**src/rtl/reg_bank_arbiter_pkg.sv**
```systemverilog
// rtl/reg_bank_arbiter_pkg.sv - shared types for the two-port register bank arbiter
package reg_bank_pkg;

  typedef enum logic [1:0] {
    IDLE  = 2'b00,
    GRANT = 2'b01,
    ACK   = 2'b10
  } state_e;

  localparam logic PORT0 = 1'b0;
  localparam logic PORT1 = 1'b1;

endpackage

```
**src/rtl/reg_bank_arbiter_if.sv**
```systemverilog
// rtl/reg_bank_arbiter_if.sv - two-requester req/gnt/ack bus into the shared register bank
interface reg_bank_arbiter_if #(
  parameter int WIDTH  = 8,
  parameter int ADDR_W = 2
);
  logic              req0;
  logic              we0;
  logic [ADDR_W-1:0] addr0;
  logic [WIDTH-1:0]  wdata0;
  logic              req1;
  logic              we1;
  logic [ADDR_W-1:0] addr1;
  logic [WIDTH-1:0]  wdata1;
  logic              gnt0;
  logic              gnt1;
  logic              ack0;
  logic              ack1;
  logic [WIDTH-1:0]  rdata;
  logic              busy;

  modport master (
    output req0, we0, addr0, wdata0, req1, we1, addr1, wdata1,
    input  gnt0, gnt1, ack0, ack1, rdata, busy
  );

  modport slave (
    input  req0, we0, addr0, wdata0, req1, we1, addr1, wdata1,
    output gnt0, gnt1, ack0, ack1, rdata, busy
  );
endinterface

```
**src/rtl/reg_bank_arbiter_storage.sv**
```systemverilog
// rtl/reg_bank_arbiter_storage.sv - DEPTH x WIDTH flop array with write-through read port
// Optional REG_BANK_PRESET_EN adds an async active-low Preset that fills the array with ones.
module reg_bank_storage #(
  parameter int WIDTH  = 8,
  parameter int DEPTH  = 4,
  parameter int ADDR_W = 2
) (
  input  logic              Clock,
  input  logic              Reset,
`ifdef REG_BANK_PRESET_EN
  input  logic              Preset,
`endif
  input  logic              we_i,
  input  logic [ADDR_W-1:0] addr_i,
  input  logic [WIDTH-1:0]  wdata_i,
  output logic [WIDTH-1:0]  rdata_o
);

  logic [WIDTH-1:0] mem_q [DEPTH];

`ifdef REG_BANK_PRESET_EN
  always_ff @(posedge Clock or negedge Reset or negedge Preset) begin
`else
  always_ff @(posedge Clock or negedge Reset) begin
`endif
    if (!Reset) begin
      for (int i = 0; i < DEPTH; i++) mem_q[i] <= '0;
    end
`ifdef REG_BANK_PRESET_EN
    else if (!Preset) begin
      for (int i = 0; i < DEPTH; i++) mem_q[i] <= '1;
    end
`endif
    else begin
      for (int i = 0; i < DEPTH; i++) begin
        if (we_i && (addr_i == ADDR_W'(i))) mem_q[i] <= wdata_i;
      end
    end
  end

  // Addresses with no matching word fall through to zero, so out-of-range reads return 0
  // and out-of-range writes touch nothing.
  always_comb begin
    rdata_o = '0;
    for (int i = 0; i < DEPTH; i++) begin
      if (addr_i == ADDR_W'(i)) rdata_o = we_i ? wdata_i : mem_q[i];
    end
  end

endmodule

```
**src/rtl/reg_bank_arbiter.sv**
```systemverilog
// rtl/reg_bank_arbiter.sv - round-robin arbiter sharing one register bank between two requesters
// Optional REG_BANK_PRESET_EN exposes the storage Preset input.
module reg_bank_arbiter
  import reg_bank_pkg::*;
#(
  parameter int WIDTH  = 8,
  parameter int DEPTH  = 4,
  parameter int ADDR_W = 2
) (
  input  logic Clock,
  input  logic Reset,
`ifdef REG_BANK_PRESET_EN
  input  logic Preset,
`endif
  reg_bank_arbiter_if.slave bus
);

  state_e           state_q, state_d;
  logic             winner_q, winner_d;
  logic             ptr_q, ptr_d;
  logic             gnt0_q, gnt0_d, gnt1_q, gnt1_d;
  logic             ack0_q, ack0_d, ack1_q, ack1_d;
  logic             busy_q, busy_d;
  logic [WIDTH-1:0] rdata_q, rdata_d;

  logic              w_req, w_we, mem_we;
  logic [ADDR_W-1:0] w_addr;
  logic [WIDTH-1:0]  w_wdata, mem_rdata;

  // The loser's inputs are never looked at: everything goes through the winner mux.
  assign w_req   = (winner_q == PORT1) ? bus.req1   : bus.req0;
  assign w_we    = (winner_q == PORT1) ? bus.we1    : bus.we0;
  assign w_addr  = (winner_q == PORT1) ? bus.addr1  : bus.addr0;
  assign w_wdata = (winner_q == PORT1) ? bus.wdata1 : bus.wdata0;
  assign mem_we  = (state_q == GRANT) && w_req && w_we;

  reg_bank_storage #(.WIDTH(WIDTH), .DEPTH(DEPTH), .ADDR_W(ADDR_W)) u_storage (
    .Clock   (Clock),
    .Reset   (Reset),
`ifdef REG_BANK_PRESET_EN
    .Preset  (Preset),
`endif
    .we_i    (mem_we),
    .addr_i  (w_addr),
    .wdata_i (w_wdata),
    .rdata_o (mem_rdata)
  );

  always_ff @(posedge Clock or negedge Reset) begin
    if (!Reset) begin
      state_q  <= IDLE;
      winner_q <= PORT0;
      ptr_q    <= PORT0;
      gnt0_q   <= 1'b0;
      gnt1_q   <= 1'b0;
      ack0_q   <= 1'b0;
      ack1_q   <= 1'b0;
      busy_q   <= 1'b0;
      rdata_q  <= '0;
    end else begin
      state_q  <= state_d;
      winner_q <= winner_d;
      ptr_q    <= ptr_d;
      gnt0_q   <= gnt0_d;
      gnt1_q   <= gnt1_d;
      ack0_q   <= ack0_d;
      ack1_q   <= ack1_d;
      busy_q   <= busy_d;
      rdata_q  <= rdata_d;
    end
  end

  always_comb begin
    state_d  = state_q;
    winner_d = winner_q;
    ptr_d    = ptr_q;
    gnt0_d   = gnt0_q;
    gnt1_d   = gnt1_q;
    ack0_d   = 1'b0;
    ack1_d   = 1'b0;
    rdata_d  = rdata_q;
    case (state_q)
      IDLE: begin
        if (bus.req0 || bus.req1) begin
          winner_d = (bus.req0 && bus.req1) ? ptr_q : (bus.req1 ? PORT1 : PORT0);
          state_d  = GRANT;
          gnt0_d   = (winner_d == PORT0);
          gnt1_d   = (winner_d == PORT1);
        end
      end
      GRANT: begin
        if (w_req) begin
          state_d = ACK;
          rdata_d = mem_rdata;
          ack0_d  = (winner_q == PORT0);
          ack1_d  = (winner_q == PORT1);
        end else begin
          // Abort leaves the pointer alone so the same port keeps its turn.
          state_d = IDLE;
          gnt0_d  = 1'b0;
          gnt1_d  = 1'b0;
        end
      end
      ACK: begin
        state_d = IDLE;
        gnt0_d  = 1'b0;
        gnt1_d  = 1'b0;
        ptr_d   = ~winner_q;
      end
      default: begin
        state_d = IDLE;
        gnt0_d  = 1'b0;
        gnt1_d  = 1'b0;
      end
    endcase
    busy_d = (state_d != IDLE);
  end

  assign bus.gnt0  = gnt0_q;
  assign bus.gnt1  = gnt1_q;
  assign bus.ack0  = ack0_q;
  assign bus.ack1  = ack1_q;
  assign bus.busy  = busy_q;
  assign bus.rdata = rdata_q;

endmodule
```
**src/flat_wrapper.sv**
```systemverilog
// flat-port wrapper written by rule: the top's interface ports become plain ports
module reg_bank_arbiter_flat import reg_bank_pkg::*;
#(
  parameter int WIDTH  = 8,
  parameter int DEPTH  = 4,
  parameter int ADDR_W = 2
)
  (Clock, Reset, bus_req0, bus_we0, bus_addr0, bus_wdata0, bus_req1, bus_we1, bus_addr1, bus_wdata1, bus_gnt0, bus_gnt1, bus_ack0, bus_ack1, bus_rdata, bus_busy);
  reg_bank_arbiter_if #(.WIDTH(WIDTH), .ADDR_W(ADDR_W)) bus_i ();
  input  logic Clock;
  input  logic Reset;
  input wire logic [$bits(bus_i.req0)-1:0] bus_req0;
  input wire logic [$bits(bus_i.we0)-1:0] bus_we0;
  input wire logic [$bits(bus_i.addr0)-1:0] bus_addr0;
  input wire logic [$bits(bus_i.wdata0)-1:0] bus_wdata0;
  input wire logic [$bits(bus_i.req1)-1:0] bus_req1;
  input wire logic [$bits(bus_i.we1)-1:0] bus_we1;
  input wire logic [$bits(bus_i.addr1)-1:0] bus_addr1;
  input wire logic [$bits(bus_i.wdata1)-1:0] bus_wdata1;
  output wire logic [$bits(bus_i.gnt0)-1:0] bus_gnt0;
  output wire logic [$bits(bus_i.gnt1)-1:0] bus_gnt1;
  output wire logic [$bits(bus_i.ack0)-1:0] bus_ack0;
  output wire logic [$bits(bus_i.ack1)-1:0] bus_ack1;
  output wire logic [$bits(bus_i.rdata)-1:0] bus_rdata;
  output wire logic [$bits(bus_i.busy)-1:0] bus_busy;
  assign bus_i.req0 = bus_req0;
  assign bus_i.we0 = bus_we0;
  assign bus_i.addr0 = bus_addr0;
  assign bus_i.wdata0 = bus_wdata0;
  assign bus_i.req1 = bus_req1;
  assign bus_i.we1 = bus_we1;
  assign bus_i.addr1 = bus_addr1;
  assign bus_i.wdata1 = bus_wdata1;
  assign bus_gnt0 = bus_i.gnt0;
  assign bus_gnt1 = bus_i.gnt1;
  assign bus_ack0 = bus_i.ack0;
  assign bus_ack1 = bus_i.ack1;
  assign bus_rdata = bus_i.rdata;
  assign bus_busy = bus_i.busy;
  reg_bank_arbiter #(.WIDTH(WIDTH), .DEPTH(DEPTH), .ADDR_W(ADDR_W)) u_core (.Clock(Clock), .Reset(Reset), .bus(bus_i));
endmodule
```
**config.mk**
```make
export PLATFORM = asap7
export DESIGN_NAME = reg_bank_arbiter_flat
export DESIGN_NICKNAME = d
export VERILOG_FILES = /design/src/rtl/reg_bank_arbiter_pkg.sv /design/src/rtl/reg_bank_arbiter_if.sv /design/src/rtl/reg_bank_arbiter_storage.sv /design/src/rtl/reg_bank_arbiter.sv /design/src/flat_wrapper.sv
export SDC_FILE = /design/constraint.sdc
export NUM_CORES = 1
export LEC_CHECK = 0
export BUFFER_PORTS_ARGS = -buffer_cell BUFx2_ASAP7_75t_R
export CORE_UTILIZATION = 50
export CORNER = BC
export DETAILED_ROUTE_END_ITERATION = 10
export GPL_ROUTABILITY_DRIVEN = 0
export HOLD_SLACK_MARGIN = 6.0
export PLACE_DENSITY = 0.72
export SLEW_MARGIN = 20
export SYNTH_ARGS = -nofsm -noshare
export SYNTH_HDL_FRONTEND = slang
export SYNTH_SLANG_ARGS = --single-unit
```
**constraint.sdc**
```tcl
# times in ps, capacitances in fF
create_clock -name Clock -period 425 [get_ports Clock]
set_input_delay 85 -clock Clock [delete_from_list [all_inputs] [get_ports Clock]]
set_output_delay 85 -clock Clock [all_outputs]
set_load 1 [all_outputs]
```
==> flow_summary_export.csv, run 1 <==
group,metric,value,unit
power,pwr-share-seq,41.1,%
synth,yosys_register_bits,49,
layout,postLayoutCellArea,44.8,um^2
route,routed.top_layer,"M5",
critical_path,worstSetupStartpointType,"flip-flop",
timing,slew_headroom,45.6,%
die,die_h,10.8,um
clocking,cts_sinks,49,
power,pwr-share-comb,47.3,%
power,power_leakage,20.9,nW
timing,fin_crit_sh,71.2,%
critical_path,crit_path_max_fanout,17,
layout,nets,369,
die,num_rows,32,
layout,fin_util,59.0,%
place,hpwl,565,um
die,initial_core_util,51.4,%
timing,fin_skew,3.84,ps
timing,hold_violations,0,
synth,synthCells,266,
route,dr.pass1.iters,3,
clocking,cts_buffers,5,
layout,layoutNonFillerInstCount,408,
power,p_clk_share,11.6,%
route,wl_m4,72,um
global_route,grt_use_total,8.11,%
synth,async_flop_share,100,%
hold_path,min_path_cells,1,
route,ant_nets,0,
global_route,grt_pass1_vias,2452,
timing,max_slew.worst_pin.slew,174,ps
global_route,grt_overflow,0,
power,intPower,0.578,mW
timing,drv_slew,0,
die,num_io_pins,39,
place,port_buffers,38,
clocking,cts_hold_buf,0,
hold_path,min_from,"u_core.bus.gnt1$_DFFE_PN0P_",
hold_path,whs_endpoint,"u_core.bus.gnt1$_DFFE_PN0P_",
synth,synth_compound_area_share,25.4,%
synth,synthFlopType,"DFFASRHQNx1",
layout,num_antenna_cells,0,
flow_run,drv_cap,0,
timing,final-setup-viol-count,0,
clocking,clockBufferDepth,2,
clocking,clk_pin_slew_worst_paths,32,ps
power,total_power,0.913,mW
clocking,postCtsSetupBuffers,0,
route,wl,770,um
route,route.m3.wl,362,um
power,power_switching,0.335,mW
route,vias,2745,
run_status,outcome,"complete, no violations",
route,drt_iter0_drc,121,
synth,synthSimpleGateAreaFrac,18.3,%
clocking,cts_tree,"built",
synth,synth_xor_area_share,0,%
route,viasPerCell,6.73,
timing,setup_slack,122,ps
place,post-place-ws,130,ps
place,place_inst,400,
synth,yosysSeqAreaShare,47.5,%
die,coreArea,76.0,um^2
critical_path,critPathCaptureType,"flip-flop",
timing,period_needed,303,ps
critical_path,worstPathArrival,332,ps
clocking,insertion_delay,42,ps
timing,rsz0062_at_grt,"no",
layout,drive_gt1_share,33.7,%
global_route,grt_max_degree,50,
power,peakVddDrop,3.64,mV
critical_path,r2r_cells,6,
route,drc_errors,0,
timing,hold_ws,38.5,ps
synth,syn_area_per_cell,0.147,um^2
critical_path,reg2reg_setup_slack,122,ps
synth,ys_warn_count,1,
route,m2_length,300,um
timing,setup_tns,0,ps
power,power_density,20400,nW/um^2
place,dpl_cell_area,43.9,um^2
layout,most-common-layout-cells,"49 x DFFASRHQNx1, 49 x TIEHIx1, 44 x BUFx2",
power,swShare,36.7,%
critical_path,r2r_end,"u_core.u_storage.mem_q[16]$_DFFE_PN0P_",
synth,post_synth_num_cell_types,29,
clocking,cts-htree-levels,2,
synth,synth_comb_area_leader,"compound AO/OA/AOI/OAI gates",
critical_path,reg2reg_from,"u_core.winner_q$_DFFE_PN0P_",
critical_path,worstPathRequired,454,ps
layout,syn_to_final_growth,14.6,%
hold_path,hold_class,"reg -> reg",
clocking,cts_resized,0,
timing,fmaxAchievable,3300,MHz
die,die_area,118,um^2
synth,synth_adder_area_share,0,%
clocking,cts-root-buf,"BUFx2",
route,routedWlPerCell,1.89,um
die,die_x,10.8,um
critical_path,critical_path_class,"reg -> reg",
synth,syn_area,39.1,um^2
global_route,grt_pass1_wl,1.23,mm
[how the worst max path moves through the flow]
stage,cells after the start,endpoint,start
floorplan,7,u_core.u_storage.mem_q[21]$_DFFE_PN0P_,bus_addr1[1]
global placement,6,u_core.u_storage.mem_q[11]$_DFFE_PN0P_,u_core.winner_q$_DFFE_PN0P_
detailed placement,6,u_core.u_storage.mem_q[11]$_DFFE_PN0P_,u_core.winner_q$_DFFE_PN0P_
CTS,6,u_core.u_storage.mem_q[11]$_DFFE_PN0P_,u_core.winner_q$_DFFE_PN0P_
global route,6,u_core.u_storage.mem_q[16]$_DFFE_PN0P_,u_core.winner_q$_DFFE_PN0P_
finish,6,u_core.u_storage.mem_q[16]$_DFFE_PN0P_,u_core.winner_q$_DFFE_PN0P_
[state kept, by name, indices dropped and copies added, names as in the netlist]
| register | flops |
|---|---|
| u_core.bus.gnt0 | 1 |
| u_core.u_storage.mem_q | 32 |
| u_core.bus.busy | 1 |
| u_core.bus.ack1 | 1 |
| u_core.state_q | 2 |
| u_core.winner_q | 1 |
| u_core.bus.rdata | 8 |
| u_core.ptr_q | 1 |
| u_core.bus.ack0 | 1 |
| u_core.bus.gnt1 | 1 |
[power by group through the flow]
| stage | Clock, mW | Combinational, mW | Sequential [mW] |
|---|---|---|---|
| 3_5_place_dp | 0 | 0.431 | 0.380 |
| 2_1_floorplan | 0 | 0.395 | 0.362 |
| 3_3_place_gp | 0 | 0.427 | 0.381 |
| 6_report | 0.106 | 0.432 | 0.375 |
| 5_1_grt | 0.111 | 0.452 | 0.381 |
| 4_1_cts | 0.106 | 0.432 | 0.375 |
[Yosys cell counts, types with 4 or more instances]
library cell / instances / share of area [%]
AND2x2: 12 / 2.7
AO21x1: 11 / 2.5
AO32x1: 8 / 2.4
AOI211x1: 8 / 3.6
BUFx2: 4 / 0.75
BUFx3: 7 / 1.6
BUFx6f: 4 / 1.5
DFFASRHQNx1: 49 / 47
INVx1: 31 / 3.5
NAND2x1: 37 / 8.3
OA211x2: 15 / 4.5
OA21x2: 36 / 9.4
OAI21x1: 5 / 1.5
OR3x1: 17 / 3.8
[layout make-up]
class	count	area (um^2)
tap	64	1.87
clock buffer	8	0.904
timing repair buffer	39	2.86
inverter	32	1.41
fill	426	31.2
sequential	49	18.6
multi-input combinational	167	17.1
tie	49	2.14
[worst max-delay path: stages (launching register included)]
cell         delay [ps]
DFFASRHQNx1          80
BUFx3                34
NAND2x2              19
OAI21x1              31
OR5x1                79
NAND2x1              20
OA21x2               18
[logic make-up after synthesis]
| group | count (synthesis) |
|---|---|
| buffers and inverters | 49 |
| flip-flops | 49 |
| other | 1 |
| AO/OA/AOI/OAI | 88 |
| AND/OR/NAND/NOR | 79 |
[layer usage]
metal / GRT usage, % / vias to the layer above
M1: - / 1015
M2: 20.0 / 1528
M3: 15.0 / 169
M4: 1.94 / 33
M5: 2.99 / 0
M6: 0 / 0
M7: 0 / -
(Power assumes the default switching activity.)
==> run 2: changes to the inputs <==
- ABC_AREA: unset -> 1
- PLACE_DENSITY: 0.72 -> 0.74
- clock period: 425 -> 255 ps (I/O delays scaled with it)
==> run 2 against run 1 <==
Global-route usage is 0.52 points lower. Critical endpoint is now u_core.u_storage.mem_q[5]$_DFFE_PN0P_. Largest power group unchanged. Register-to-register slack got worse by 100 ps. Fmax rose by 27%. First-iteration DRC count fell by 69%.
==> flow_summary_export.csv, run 2 <==
group,metric,value,unit
global_route,grt_max_degree,50,
synth,syn_area,41.3,um^2
layout,fin_util,60.4,%
clocking,cts_buffers,5,
route,drt_iter0_drc,37,
hold_path,min_path_cells,3,
die,die_area,123,um^2
synth,syn_area_per_cell,0.137,um^2
layout,largest-register,"u_core.u_storage.mem_q",
timing,hold_ws,24.8,ps
critical_path,critical_path_class,"reg -> reg",
die,coreArea,80.4,um^2
route,route.m3.wl,352,um
synth,ys_warn_count,1,
timing,final-setup-viol-count,0,
route,drc_errors,0,
critical_path,cpMaxStageDelayCell,"DFFASRHQNx1",
layout,syn_to_final_growth,17.4,%
hold_path,hold_class,"in -> reg",
synth,post_synth_num_cell_types,21,
flow_run,drv_cap,0,
synth,async_flop_share,100,%
die,die_x,11.1,um
clocking,clk_pin_slew_worst_paths,32,ps
die,num_rows,33,
route,routedWlPerCell,1.56,um
timing,max_slew.worst_pin.slew,160,ps
layout,most-common-layout-cells,"49 x DFFASRHQNx1, 49 x TIEHIx1, 48 x INVx1",
critical_path,crit_path_max_fanout,21,
die,num_io_pins,39,
critical_path,reg2reg_from,"u_core.winner_q$_DFFE_PN0P_",
clocking,cts_resized,0,
synth,synth_commonest_cells,"49 x DFFASRHQNx1, 48 x INVx1, 47 x NOR2x1",
critical_path,worstPathArrival,267,ps
synth,yosys_register_bits,49,
layout,num_antenna_cells,0,
critical_path,slowest_delay,53,ps
die,initial_core_util,51.4,%
layout,nets,417,
route,m2_length,279,um
power,power_density,33600,nW/um^2
critical_path,critPathCaptureType,"flip-flop",
clocking,cts-root-buf,"BUFx2",
place,port_buffers,38,
timing,setup_tns,0,ps
route,wl,715,um
critical_path,reg2reg_setup_slack,17,ps
clocking,cts_sinks,49,
clocking,postCtsSetupBuffers,0,
hold_path,whs_endpoint,"u_core.bus.ack0$_DFF_PN0_",
clocking,cts_tree,"built",
synth,synthFlopType,"DFFASRHQNx1",
synth,yosysMostFrequentCell,"DFFASRHQNx1",
global_route,grt_use_total,7.59,%
hold_path,min_from,"bus_req0",
die,die_h,11.1,um
timing,fin_crit_sh,93.2,%
clocking,insertion_delay,43,ps
synth,yosysTopAreaCellShare,45.0,%
timing,fin_skew,3.99,ps
power,power_leakage,21.9,nW
route,viasPerCell,5.88,
timing,slew_headroom,49.9,%
route,vias,2693,
clocking,cts_hold_buf,0,
timing,rsz0062_at_grt,"no",
route,dr.pass1.iters,3,
clocking,clockBufferDepth,2,
global_route,grt_pass1_vias,2550,
critical_path,crit_chain,"BUFx6f > NAND2x1 > OAI21x1 > NAND2x2 > NOR2x2 > NOR2x1 > AO21x2",
layout,largest_reg_flops,32,
place,hpwl,549,um
global_route,grt_overflow,0,
critical_path,r2r_end,"u_core.u_storage.mem_q[5]$_DFFE_PN0P_",
critical_path,crit_buf_inv,1,
route,ant_nets,0,
critical_path,worstPathRequired,284,ps
synth,synthCells,301,
synth,synthTopCellsByArea,"DFFASRHQNx1 45%, NOR2x1 10%, NAND2x1 7.4%",
power,peakVddDrop,8.28,mV
timing,drv_slew,0,
timing,period_needed,238,ps
global_route,grt_pass1_wl,1.20,mm
timing,fmaxAchievable,4210,MHz
run_status,outcome,"complete, no violations",
route,wl_m4,55,um
layout,drive_gt1_share,26.5,%
critical_path,crit_family,"simple AND/OR/NAND/NOR gates",
layout,fillers,461,
synth,yosysSeqAreaShare,45.0,%
timing,hold_violations,0,
synth,synth_top_area_cell,"DFFASRHQNx1",
critical_path,worstSetupStartpointType,"flip-flop",
clocking,cts-htree-levels,2,
critical_path,r2r_cells,7,
## run 2: cell count changes after synthesis, sizes merged, moves of 10 or more
cell / change
OAI21: +11
OA211: -15
INV: +18
OA21: -24
NOR2: +50
OR3: -17
BUF: -10
AO21: +35
## run 2: layout make-up
cell class | instances | area, um^2 | area share (%)
clock buffer | 7 | 0.773 | 1.59
clock inverter | 1 | 0.102 | 0.210
inverter | 50 | 2.22 | 4.57
multi-input combinational | 194 | 19.6 | 40.4
sequential | 49 | 18.6 | 38.3
tap | 66 | 1.92 | 3.97
tie | 49 | 2.14 | 4.42
timing repair buffer | 42 | 3.18 | 6.55
## run 2: worst min-delay path, stage by stage
cell and delay, ps:
BUFx2 14, NAND2x2 9, NOR2x1 8
## run 2: worst max-delay path by stage
stage / from / end / slack (ps) / cells after the start
floorplan: u_core.winner_q$_DFFE_PN0P_ / u_core.u_storage.mem_q[26]$_DFFE_PN0P_ / 22 / 8
global placement: u_core.winner_q$_DFFE_PN0P_ / u_core.u_storage.mem_q[5]$_DFFE_PN0P_ / 32 / 7
detailed placement: u_core.winner_q$_DFFE_PN0P_ / u_core.u_storage.mem_q[22]$_DFFE_PN0P_ / 29 / 8
CTS: u_core.winner_q$_DFFE_PN0P_ / u_core.u_storage.mem_q[22]$_DFFE_PN0P_ / 23 / 8
global route: u_core.winner_q$_DFFE_PN0P_ / u_core.u_storage.mem_q[5]$_DFFE_PN0P_ / 11 / 7
finish: u_core.winner_q$_DFFE_PN0P_ / u_core.u_storage.mem_q[5]$_DFFE_PN0P_ / 17 / 7
## run 2: kinds of logic after synthesis
family / after synthesis / share of synthesized area, %
DFF: 49 / 45.0
AOI/OAI and AO/OA: 83 / 20.6
buffers and inverters: 57 / 7.48
other: 1 / 0.106
and+or+nand+nor: 111 / 26.9
## run 2: layer usage
layer | vias to the layer above | share of wire (%) | global-route usage [%]
M7 | - | 0 | 0
M2 | 1436 | 39 | 17.9
M6 | 0 | 0 | 0
M5 | 0 | 3.8 | 2.29
M3 | 151 | 49 | 15.2
M4 | 34 | 7.7 | 1.71
M1 | 1072 | - | -
## run 2: stage by stage
step / setup WS [ps] / power (mW) / cell area (um^2) / cells
after floorplan: 22.5 / 1.34 / 43.4 / 349
after global placement: 31.6 / 1.46 / 47.6 / 450
after detailed placement: 28.7 / 1.47 / 47.6 / 450
after CTS: 23.0 / 1.63 / 48.5 / 458
after global routing: 11.4 / 1.69 / 48.5 / 458
final: 17.2 / 1.63 / 48.5 / 458
## run 2: where the power goes
part / switching (mW) / internal [mW]
sequential: 0.100 / 0.504
clock: 0.0951 / 0.0748
combinational: 0.473 / 0.379
==> run 3: changes to the inputs <==
- CORE_UTILIZATION: 50 -> 29
- CTS_CLUSTER_DIAMETER: unset -> 20
- PLACE_DENSITY: 0.74 -> unset
==> run 3 against run 2 <==
Final cell count is 4.4% higher. Routed wire length grew 10%. Fmax decreased by 0.56%. Largest cell class unchanged. First-iteration DRC count grew 16%. Worst setup slack got worse by 1.3 ps. Combinational power is 0.6% higher. Highest routed layer unchanged. Non-clock buffer count unchanged. Die area is 58% higher.
==> flow_summary_export.csv, run 3 (synthesis gave the netlist of run 2 again) <==
group,metric,value,unit
die,num_io_pins,39,
route,wl_m4,57,um
layout,drive_gt1_share,26.5,%
global_route,grt_pass1_vias,2657,
clocking,cts_hold_buf,0,
clocking,clockBufferDepth,2,
route,routedWlPerCell,1.65,um
place,dpl_cell_area,48.2,um^2
power,peakVddDrop,5.72,mV
die,coreArea,138,um^2
die,num_rows,43,
timing,setup_tns,0,ps
critical_path,crit_family,"simple AND/OR/NAND/NOR gates",
global_route,grt_overflow,0,
layout,largest-register,"u_core.u_storage.mem_q",
critical_path,worstPathArrival,271,ps
place,hpwl,597,um
global_route,grt_max_degree,50,
power,power_leakage,21.8,nW
layout,fin_util,35.5,%
clocking,cts_resized,0,
critical_path,worstPathRequired,286,ps
power,total_power,1.62,mW
die,die_x,13.9,um
place,post-place-ws,25.8,ps
timing,rsz0062_at_grt,"no",
clocking,cts_tree,"built",
timing,hold_violations,0,
flow_run,drv_cap,0,
clocking,cts_sinks,49,
global_route,grt_use_total,5.16,%
route,dr.pass1.iters,4,
global_route,grt_pass1_wl,1.27,mm
critical_path,cpMaxStageDelayCell,"DFFASRHQNx1",
timing,setup_slack,15.9,ps
die,die_area,194,um^2
route,route.m3.wl,372,um
critical_path,critical_path_class,"reg -> reg",
route,drc_errors,0,
timing,fin_skew,2.79,ps
timing,slew_headroom,47.1,%
timing,drv_slew,0,
hold_path,hold_class,"in -> reg",
clocking,postCtsSetupBuffers,0,
layout,syn_to_final_growth,18.6,%
die,initial_core_util,29.9,%
clocking,insertion_delay,44,ps
route,ant_nets,0,
critical_path,crit_chain,"BUFx6f > NAND2x1 > NAND2x2 > NAND2x1 > NOR2x2 > NOR2x1 > AO21x2",
critical_path,worstSetupStartpointType,"flip-flop",
timing,final-setup-viol-count,0,
layout,fillers,703,
layout,most-common-layout-cells,"49 x DFFASRHQNx1, 49 x TIEHIx1, 48 x INVx1",
critical_path,slowest_delay,50,ps
clocking,cts_buffers,5,
timing,max_slew.worst_pin.slew,169,ps
timing,fmaxAchievable,4180,MHz
timing,period_needed,239,ps
die,die_h,13.9,um
clocking,cts-htree-levels,2,
route,wl,787,um
layout,nets,417,
place,port_buffers,38,
clocking,clk_pin_slew_worst_paths,21,ps
critical_path,crit_buf_inv,1,
critical_path,critPathCaptureType,"flip-flop",
layout,largest_reg_flops,32,
clocking,cts-root-buf,"BUFx4",
route,m2_length,318,um
critical_path,crit_path_max_fanout,21,
hold_path,min_from,"bus_req0",
route,drt_iter0_drc,43,
power,power_density,33000,nW/um^2
layout,num_antenna_cells,0,
timing,fin_crit_sh,93.8,%
route,viasPerCell,5.78,
critical_path,crit_top_cell,"NAND2x1",
critical_path,worstSetupStartpoint,"u_core.winner_q$_DFFE_PN0P_",
route,vias,2762,
run_status,outcome,"complete, no violations",
critical_path,reg2reg_from,"u_core.winner_q$_DFFE_PN0P_",
layout,postLayoutCellArea,49.0,um^2
==> run 3: cell types whose count changed in the layout (fill, tap and decap cells not counted), sizes merged <==
cell and change:
BUF -1, INV +1
==> run 3: report_power, final <==
| group | switching, mW | internal (mW) |
|---|---|---|
| combinational | 0.478 | 0.380 |
| sequential | 0.0985 | 0.505 |
| clock | 0.0975 | 0.0574 |
==> run 3: area by class of cell <==
cell class                 instances  area (um^2)  share of cell area (%)
clock buffer                       6        0.583                    1.19
tie                               49         2.14                    4.38
multi-input combinational        194         19.6                    40.0
inverter                          50         2.22                    4.53
sequential                        49         18.6                    37.9
clock inverter                     2        0.175                   0.357
timing repair buffer              42         3.18                    6.49
tap                               86         2.51                    5.12
==> run 3: per-stage QoR <==
step | hold slack, ps | std cells
3_5_place_dp | 46.6 | 470
6_report | 25.7 | 478
4_1_cts | 24.5 | 478
5_1_grt | 24.0 | 478
3_3_place_gp | 46.4 | 470
2_1_floorplan | 34.1 | 349
==> run 3: layer usage <==
metal  GRT usage, %  vias up  share of wire [%]
M1                -     1072                  -
M2             11.7     1528                 40
M3             10.1      133                 47
M4             1.19       29                7.2
M5             2.29        0                5.0
M6                0        0                  0
M7                0        -                  0
==> run 3: worst paths after layout <==
path | end | slack [ps] | cells past startpoint
setup / recovery | u_core.u_storage.mem_q[31]$_DFFE_PN0P_ | 16 | 7
hold / removal | u_core.bus.ack0$_DFF_PN0_ | 26 | 3
setup reg to reg | u_core.u_storage.mem_q[31]$_DFFE_PN0P_ | 16 | 7
hold reg to reg | u_core.bus.gnt0$_DFFE_PN0P_ | 47 | 2
max in group asynchronous | u_core.u_storage.mem_q[2]$_DFFE_PN0P_ | 186 | 1
min in group asynchronous | u_core.u_storage.mem_q[8]$_DFFE_PN0P_ | 37 | 1
==> run 3: worst reg2reg max path, stage delays in order (launching register included) <==
cell	delay, ps
DFFASRHQNx1	50
BUFx6f	26
NAND2x1	25
NAND2x2	20
NAND2x1	37
NOR2x2	37
NOR2x1	17
AO21x2	15
